### config.mk
export PLATFORM = ihp-sg13g2
export DESIGN_NAME = micro_sequencer
export DESIGN_NICKNAME = d
export VERILOG_FILES = /design/src/rtl/micro_sequencer_pkg.sv /design/src/rtl/micro_stack.sv /design/src/rtl/micro_sequencer.sv
export SDC_FILE = /design/constraint.sdc
export NUM_CORES = 1
export LEC_CHECK = 0
export BUFFER_PORTS_ARGS = -buffer_cell sg13g2_buf_2
export CAP_MARGIN = 10
export CORE_ASPECT_RATIO = 1.25
export CORE_UTILIZATION = 56
export CTS_CLUSTER_SIZE = 6
export DETAILED_ROUTE_END_ITERATION = 6
export GPL_TIMING_DRIVEN = 0
export PLACE_DENSITY = 0.84
export SETUP_SLACK_MARGIN = 0.5
export SLEW_MARGIN = 30
export SYNTH_ARGS = -nofsm -noshare
export SYNTH_HDL_FRONTEND = slang
export SYNTH_SLANG_ARGS = --single-unit
### constraint.sdc
create_clock -name clk -period 1.4 [get_ports clk]
set_clock_uncertainty 0.05 [all_clocks]
set_input_delay 0.14 -clock clk [delete_from_list [all_inputs] [get_ports clk]]
set_output_delay 0.14 -clock clk [all_outputs]
set_load 0.1 [all_outputs]
### src/rtl/micro_sequencer_pkg.sv
// Shared definitions for the microprogram sequencer: opcode and state encodings
// plus the bit positions of the fields inside a control word.
package micro_sequencer_pkg;

  typedef enum logic [2:0] {
    OP_NEXT = 3'b000,
    OP_JUMP = 3'b001,
    OP_BRT  = 3'b010,
    OP_BRF  = 3'b011,
    OP_CALL = 3'b100,
    OP_RET  = 3'b101,
    OP_HALT = 3'b110,
    OP_RSVD = 3'b111
  } op_e;

  typedef enum logic [1:0] {
    ST_IDLE   = 2'b00,
    ST_RUN    = 2'b01,
    ST_HALTED = 2'b10,
    ST_ERROR  = 2'b11
  } state_e;

  localparam int OP_MSB  = 15;
  localparam int OP_LSB  = 13;
  localparam int CTRL_W  = 13;
  localparam int SEL_MSB = 12;
  localparam int SEL_LSB = 11;
  localparam int TGT_LSB = 0;

endpackage

### src/rtl/micro_stack.sv
// Return-address LIFO. The pointer has one spare bit so full and empty stay distinct;
// the entry contents are deliberately left unreset.
module micro_stack
  import micro_sequencer_pkg::*;
#(
  parameter int DEPTH = 4,
  parameter int W     = 8
) (
  input  logic         clk,
  input  logic         rst_n,
  input  logic         push,
  input  logic         pop,
  input  logic [W-1:0] din,
  output logic [W-1:0] dout,
  output logic         full,
  output logic         empty
);

  localparam int PW = $clog2(DEPTH) + 1;

  logic [PW-1:0] sp_r;
  logic [W-1:0]  mem_r [DEPTH];
  logic [PW-2:0] top_idx_s;

  assign top_idx_s = sp_r[PW-2:0] - (PW-1)'(1);
  assign dout      = mem_r[top_idx_s];
  assign full      = (sp_r == PW'(DEPTH));
  assign empty     = (sp_r == '0);

  // Stack pointer: overflowing pushes and underflowing pops are ignored.
  always_ff @(posedge clk or negedge rst_n) begin
    if (!rst_n) begin
      sp_r <= '0;
    end else if (push && !full) begin
      sp_r <= sp_r + PW'(1);
    end else if (pop && !empty) begin
      sp_r <= sp_r - PW'(1);
    end else begin
      sp_r <= sp_r;
    end
  end

  // Entry storage written at the current pointer.
  always_ff @(posedge clk) begin
    if (push && !full) begin
      mem_r[sp_r[PW-2:0]] <= din;
    end
  end

endmodule

### src/rtl/micro_sequencer.sv
// Microprogram sequencer: addresses the control ROM, decodes the sequencing field of the
// returned word and forwards the control field of NEXT words to the datapath.
module micro_sequencer
  import micro_sequencer_pkg::*;
#(
  parameter int                ADDR_W      = 8,
  parameter int                WORD_W      = 16,
  parameter int                STACK_DEPTH = 4,
  parameter logic [ADDR_W-1:0] START_ADDR  = '0
) (
  input  logic              clk,
  input  logic              rst_n,
  input  logic              start,
  input  logic              stall,
  input  logic [3:0]        cond,
  output logic [ADDR_W-1:0] rom_addr,
  input  logic [WORD_W-1:0] rom_word,
  output logic [12:0]       ctrl_out,
  output logic              ctrl_valid,
  output logic              busy,
  output logic              done,
  output logic              stack_err
);

  state_e            state_r, state_next_s;
  logic [ADDR_W-1:0] upc_r, upc_next_s, upc_inc_s, target_s, stack_dout_s;
  op_e               op_s;
  logic [1:0]        sel_s;
  logic              cond_hit_s, push_s, pop_s, full_s, empty_s, executing_s;

  assign op_s        = op_e'(rom_word[OP_MSB:OP_LSB]);
  assign sel_s       = rom_word[SEL_MSB:SEL_LSB];
  assign target_s    = rom_word[TGT_LSB +: ADDR_W];
  assign cond_hit_s  = cond[sel_s];
  assign upc_inc_s   = upc_r + ADDR_W'(1);
  assign executing_s = (state_r == ST_RUN) && !stall;

  micro_stack #(.DEPTH(STACK_DEPTH), .W(ADDR_W)) u_stack (
    .clk   (clk),
    .rst_n (rst_n),
    .push  (push_s),
    .pop   (pop_s),
    .din   (upc_inc_s),
    .dout  (stack_dout_s),
    .full  (full_s),
    .empty (empty_s)
  );

  // Next-state and next-address selection; stack faults freeze upc and the stack.
  always_comb begin
    state_next_s = state_r;
    upc_next_s   = upc_r;
    push_s       = 1'b0;
    pop_s        = 1'b0;
    case (state_r)
      ST_IDLE: begin
        upc_next_s = START_ADDR;
        if (start) begin
          state_next_s = ST_RUN;
        end else begin
          state_next_s = ST_IDLE;
        end
      end
      ST_RUN: begin
        if (executing_s) begin
          case (op_s)
            OP_NEXT, OP_RSVD: upc_next_s = upc_inc_s;
            OP_JUMP:          upc_next_s = target_s;
            OP_BRT:           upc_next_s = cond_hit_s ? target_s : upc_inc_s;
            OP_BRF:           upc_next_s = cond_hit_s ? upc_inc_s : target_s;
            OP_CALL: begin
              if (full_s) begin
                state_next_s = ST_ERROR;
              end else begin
                push_s     = 1'b1;
                upc_next_s = target_s;
              end
            end
            OP_RET: begin
              if (empty_s) begin
                state_next_s = ST_ERROR;
              end else begin
                pop_s      = 1'b1;
                upc_next_s = stack_dout_s;
              end
            end
            OP_HALT:          state_next_s = ST_HALTED;
            default:          upc_next_s = upc_inc_s;
          endcase
        end else begin
          state_next_s = state_r;
        end
      end
      ST_HALTED: begin
        state_next_s = ST_IDLE;
        upc_next_s   = START_ADDR;
      end
      ST_ERROR: state_next_s = ST_ERROR;
      default:  state_next_s = ST_IDLE;
    endcase
  end

  // State and micro-program counter registers.
  always_ff @(posedge clk or negedge rst_n) begin
    if (!rst_n) begin
      state_r <= ST_IDLE;
      upc_r   <= START_ADDR;
    end else begin
      state_r <= state_next_s;
      upc_r   <= upc_next_s;
    end
  end

  // Control field is forwarded only for an unstalled NEXT in RUN.
  always_comb begin
    ctrl_out   = 13'h0000;
    ctrl_valid = 1'b0;
    if (executing_s && (op_s == OP_NEXT)) begin
      ctrl_out   = rom_word[CTRL_W-1:0];
      ctrl_valid = 1'b1;
    end else begin
      ctrl_out   = 13'h0000;
      ctrl_valid = 1'b0;
    end
  end

  assign rom_addr  = upc_r;
  assign busy      = (state_r == ST_RUN);
  assign done      = (state_r == ST_HALTED);
  assign stack_err = (state_r == ST_ERROR);

endmodule

Word-level counts from Yosys, hierarchy flattened
Memories as Yosys holds them, arrays and structs flattened.
Cells that the tools add are included.

word-level totals
  register bits after elaboration = 13
  bits in writable memories = 32
  bits of input ports = 24
  logic and storage cells = 72
  memories kept = 1

cells by class
  $add $sub $neg = 4
  $lt $le $gt $ge = 1
  equal/unequal tests = 18
  mux-type cells = 29
  reduce and logical (&&, ||, !) cells = 16

memory list
  memory         words  width  rd ports  clocked after Yosys merged registers in  wr ports  line               source
  u_stack.mem_r  4      8      1         0                                        1         micro_stack.sv:22  logic [W-1:0] mem_r [DEPTH];

operator list
  cell                                                                     number
  8-bit case mux with 6 select lines                                       1
  8-bit two-way mux                                                        5
  8-bit case mux with 2 select lines                                       1
  3-bit equality test, second input constant                               5
  1-bit two-way mux                                                        13
  13-bit two-way mux                                                       1
  8-bit by 1-bit adder with 8-bit output, second input constant            1
  2-bit case mux with 4 select lines                                       1
  7-bit by 1-bit inequality test with 1-bit output, second input constant  1
  3-bit by 2-bit equality test with 1-bit output, second input constant    2
  3-bit zero test                                                          2
  2-bit two-way mux                                                        3
  3-bit two-way mux                                                        2
  3-bit by 2-bit inequality test with 1-bit output, second input constant  2
  3-bit inequality test, second input constant                             2
  2-bit case mux with 3 select lines                                       1
  5-bit AND reduction                                                      1
  2-bit equality test, second input constant                               2
  1-bit logical AND                                                        4
  4-bit by 1-bit inequality test with 1-bit output, second input constant  1
  4-bit AND reduction                                                      1
  2-bit nonzero test                                                       2
  2-bit OR reduction                                                       2
  3-bit by 1-bit adder with 3-bit output, second input constant            1
  9 further kinds                                                          11

Longest topological paths before layout
  depth after elaboration = 8
  gate-level depth with buffers = 7
  mapped depth without buffers = 5

Modules after synthesis
Synthesis repeated with hierarchy kept, for this count alone.

unflattened totals
  cell total of the unflattened synthesis = 233
  area, all modules = 4,621.0 um2

modules (own cells, without submodules)
  module           instances  cells each  area an instance (um2)  seq. area each (um2)
  micro_stack      1          106         2,953.8                 1,714.6
  micro_sequencer  1          127         1,667.2                 489.9

Worst setup path before layout
No wires, ideal clock.

  kind = reg2out
  start = reg state_r[1]
  end = out ctrl_out[10]
  arrival = 2,080 ps
  data required time = 1,210 ps
  slack = -870 ps
  cell stages (with the launch flop) = 7
  path through = dfrbpq_1 nor2b_1 nor2b_1 inv_1 nor3_1 buf_2 and2_1

on the way
  cells in the longest elaborated chain, start to end = 4

RTL lines
  element                                         line                    source
  from (decl)                                     micro_sequencer.sv:25   state_e state_r, state_next_s;
  from (signal assigned)                          micro_sequencer.sv:109  state_r <= state_next_s;
  2-bit by 1-bit equality test with 1-bit output  n/a
  named net busy                                  micro_sequencer.sv:20   output logic busy,
  1-bit logical AND                               micro_sequencer.sv:36   assign executing_s = (state_r == ST_RUN) && !stall;
  1-bit logical AND                               micro_sequencer.sv:118  if (executing_s && (op_s == OP_NEXT)) begin
  13-bit two-way mux                              micro_sequencer.sv:118
  to (decl)                                       micro_sequencer.sv:18   output logic [12:0] ctrl_out,

The timed path passes the listed nets, and every way through them passes these cells.

Worst setup path in the final report
  start = reg state_r[1]
  end = reg upc_r[4], in the netlist rom_addr[4]

on the way
  cells in the longest elaborated chain, start to end = 4
  elaborated cells on any way between the ends = 12

RTL lines
  element                                                                                                  line                                          source
  2-bit by 1-bit equality test with 1-bit output, or another cell as far along                             micro_sequencer.sv:36, micro_sequencer.sv:55
  1-bit logical AND / 2-bit OR reduction (equally long branches)                                           n/a
  2-bit by 1-bit inequality test with 1-bit output (no line) / 2-bit nonzero test (equally long branches)  n/a
  5-bit AND reduction (no line)                                                                            n/a
  to (signal assigned)                                                                                     micro_sequencer.sv:110                        upc_r <= upc_next_s;
  to (decl)                                                                                                micro_sequencer.sv:26                         logic [ADDR_W-1:0] upc_r, upc_next_s, upc_inc_s, target_s, stack_dout_s;

Several ways; a longest one is shown, not always the timed one.
A chain may end at the register's enable or synchronous reset.

==> out/results.tsv <==
stage	metric	value	unit
run_status	status	complete, but fails checks	
run_status	failed_checks	setup timing	
global_route	antenna_found_initial	0	
yosys	yosysTopAreaCell	dfrbpq_1	
placement	dp.cells	355	
clocking	cts_tree	done	
sta	maxSlewViolCount	0	
final_layout	design_area	7210	um^2
placement	pre_cts_ws	-0.370	ns
route	final_antenna_net_count	0	
yosys	synth_ff_type	dfrbpq_1	
setup_path	endpoint_kind	register	
setup_path	arrival	1.61	ns
floorplan	dieArea	15800	um^2
worst_hold_path	holdCritStartpoint	start	
setup_path	cp_data_required_time	1.45	ns
route	initialDrtViolationCount	432	
final_layout	finalCoreUtilization	0.915	
power_and_ir_drop	powerDensity	831	nW/um^2
route	num_vias	3212	
floorplan	ioPinCount	49	
final_layout	diodes	0	
sta	worst_pin_slew	0.292	ns
power_and_ir_drop	comb_power_share	0.462	
yosys	synth_top_area_share	0.481	
sta	setup_viol	44	
clocking	cts_hold_buffers	0	
sta	max_freq	645	MHz
clocking	clk_pin_slew_worst_paths	0.06	ns
power_and_ir_drop	intPower	0.00376	W
setup_path	crit_path_max_fanout	6	
route	vias_per_cell	7.67	
floorplan	fp.dieW	116	um
yosys	synthTopCellsByArea	dfrbpq_1 48%, mux4_1 7.5%, o21ai_1 6.7%	
clocking	h-tree-depth	3	
setup_path	worstReg2RegStart	state_r[1]	
global_route	grt_pass1_wl	21500	um
power_and_ir_drop	vdd_drop_max	0.00930	V
global_route	grt_max_degree	9	
floorplan	die_y	136	um
global_route	track_usage	0.129	
floorplan	num_rows	26	
yosys	yosysSeqAreaShare	0.481	
floorplan	start_util	0.581	
yosys	avgSynthCellArea	17.4	um^2
sta	slew-limit-headroom	0.884	
clocking	cts_root_buf	buf_4	
global_route	grt_pass1_vias	2727	
yosys	yosys_warnings	1	
sta	drv_fanout	0	
final_layout	nets	438	
route	drc	0	
setup_path	reg2reg_slack	-0.15	ns
route	drt-pass1-iter-count	4	
worst_hold_path	min_delay_path_depth	3	
power_and_ir_drop	clockPowerShare	0.105	
sta	rsz0062_at_grt	yes	
setup_path	critPathLaunchType	register	
floorplan	core_region_area	7880	um^2
worst_hold_path	hold_path.class	in -> reg	
setup_path	reg2reg_depth	8	
sta	finalWorstSetupSlack	-0.151	ns
setup_path	r2r_end	rom_addr[4]	
clocking	clk_latency	0.25	ns
final_layout	drive_gt1_frac	0.379	
setup_path	worstSetupPathType	reg -> reg	
job	maxCapViolCount	0	
global_route	overflow	0	
yosys	syn_inst	263	
power_and_ir_drop	p_switching	0.00223	W
power_and_ir_drop	sw_frac_of_total	0.372	
yosys	synth_cell_types	35	
placement	place.gp.congestion	0.540	
placement	placement.io_buffers	48	
sta	final-hold-violation-count	0	
yosys	synth_area	4580	um^2
yosys	synth_seq_cells	45	
clocking	cts_buffers	9	
sta	fin_crit_sh	1.11	
route	drt-total-wl	18200	um
final_layout	layout-area-overhead-vs-synth	57.4	%
route	drt-wirelength-per-cell	43.4	um
clocking	clock_sinks	45	
placement	placed_cell_area	5450	um^2
sta	tns	-3.76	ns
sta	period_needed	1.55	ns
power_and_ir_drop	seq_power_share	0.433	
final_layout	layout.cells.non_filler	419	
clocking	clock_path_buffers	2	
worst_hold_path	min_to	state_r[0]	
placement	hpwl	7400	um
power_and_ir_drop	p_leak	145	nW
floorplan	nWellTaps	0	
[cells by family (layout without fill, tap and decap cells)]
family                    Yosys count  in the layout  synth area share
xor gates and xnor gates           11             11            0.0349
muxes                              12             12            0.0872
DFF                                45             45             0.481
AOI/OAI and AO/OA                  69             69             0.153
and+or+nand+nor                   100            100             0.193
other                               1             32           0.00158
buffers and inverters              25            150            0.0487
[worst max-delay path by stage]
stage / cells past startpoint / to / slack [ns] / start
after floorplan: 6 / ctrl_out[10] / -0.19 / state_r[0]
after global placement: 7 / u_stack.mem_r[2][5] / -0.04 / rom_word[15]
after detailed placement: 8 / u_stack.mem_r[2][6] / -0.37 / state_r[0]
after CTS: 8 / ctrl_out[5] / -0.005 / state_r[0]
after global routing: 8 / ctrl_out[8] / -0.22 / state_r[0]
final: 8 / rom_addr[4] / -0.15 / state_r[1]
[per-stage QoR]
step / power (W) / hold WS (ns)
floorplan: 0.00391 / 0.187
global placement: 0.00427 / 0.221
detailed placement: 0.00433 / 0.226
CTS: 0.00532 / 0.0471
global route: 0.00614 / 0.102
finish: 0.00599 / 0.125
[power by group through the flow]
stage                     Clock (W)  Sequential [W]  Combinational [W]
final                      0.000626         0.00259            0.00277
after floorplan                   0         0.00287            0.00105
after detailed placement          0         0.00252            0.00180
after global placement            0         0.00251            0.00176
after global routing       0.000680         0.00261            0.00285
after CTS                  0.000590         0.00251            0.00222
[flip-flops by register name, summed over array words and instances (netlist names)]
signal         count
u_stack.mem_r     32
state_r            2
u_stack.sp_r       3
rom_addr           8
[critical path, cell delays in order (launching register included)]
cell and delay (ns):
dfrbpq_2 0.21, buf_1 0.15, nor2_2 0.11, buf_1 0.16
a21o_1 0.21, nand2_2 0.14, buf_1 0.10, a221oi_1 0.14
a21oi_1 0.14
[cell usage after synthesis (all sizes together), types with 8 or more instances]
cell type and instances:
inv 8, nand2 30, dfrbpq 45, nor2 16
and2 15, nand3 10, buf 17, mux4 9
o21ai 34, a21oi 23, nand2b 8, a221oi 8
[final cells by class]
| type | count | area [um^2] |
|---|---|---|
| inverters | 8 | 50.8 |
| plain buffers | 17 | 354 |
| multi-input cells | 192 | 2240 |
| flip-flops and latches | 45 | 2220 |
| tie cells | 32 | 232 |
| clock inverters | 3 | 16.3 |
| repair buffers | 109 | 1930 |
| clock buffers | 13 | 160 |
| fillers | 147 | 670 |
[layer usage]
metal | share of wire | routed length [um] | vias to the layer above | track usage
Metal1 | - | - | 1254 | -
Metal2 | 0.44 | 8070 | 1556 | 0.381
Metal3 | 0.37 | 6800 | 392 | 0.151
Metal4 | 0.18 | 3280 | 10 | 0.0217
Metal5 | 0.0026 | 48 | - | 0.00136
[repair_timing]
| item | CTS | global route |
|---|---|---|
| gates resized for setup | 120 | 36 |
| setup buffers | 34 | 14 |
| pin swaps | 24 | 12 |
| endpoints found under the hold margin | 0 | 0 |
| setup endpoints to repair | 66 | 70 |
[cell usage in the layout (no fill, tap or decap), types with 10 or more instances in the layout]
cell type | synthesis | routed
dfrbpq_1 | 45 | 37
buf_8 | 1 | 36
buf_2 | 6 | 35
o21ai_1 | 34 | 34
buf_1 | 6 | 32
tiehi | 1 | 32
nand2_1 | 29 | 26
buf_4 | 4 | 19
buf_16 | 0 | 17
a21oi_1 | 19 | 17
and2_2 | 0 | 13
nand3_1 | 10 | 10
Note: power is estimated with default switching activity, not from simulation.
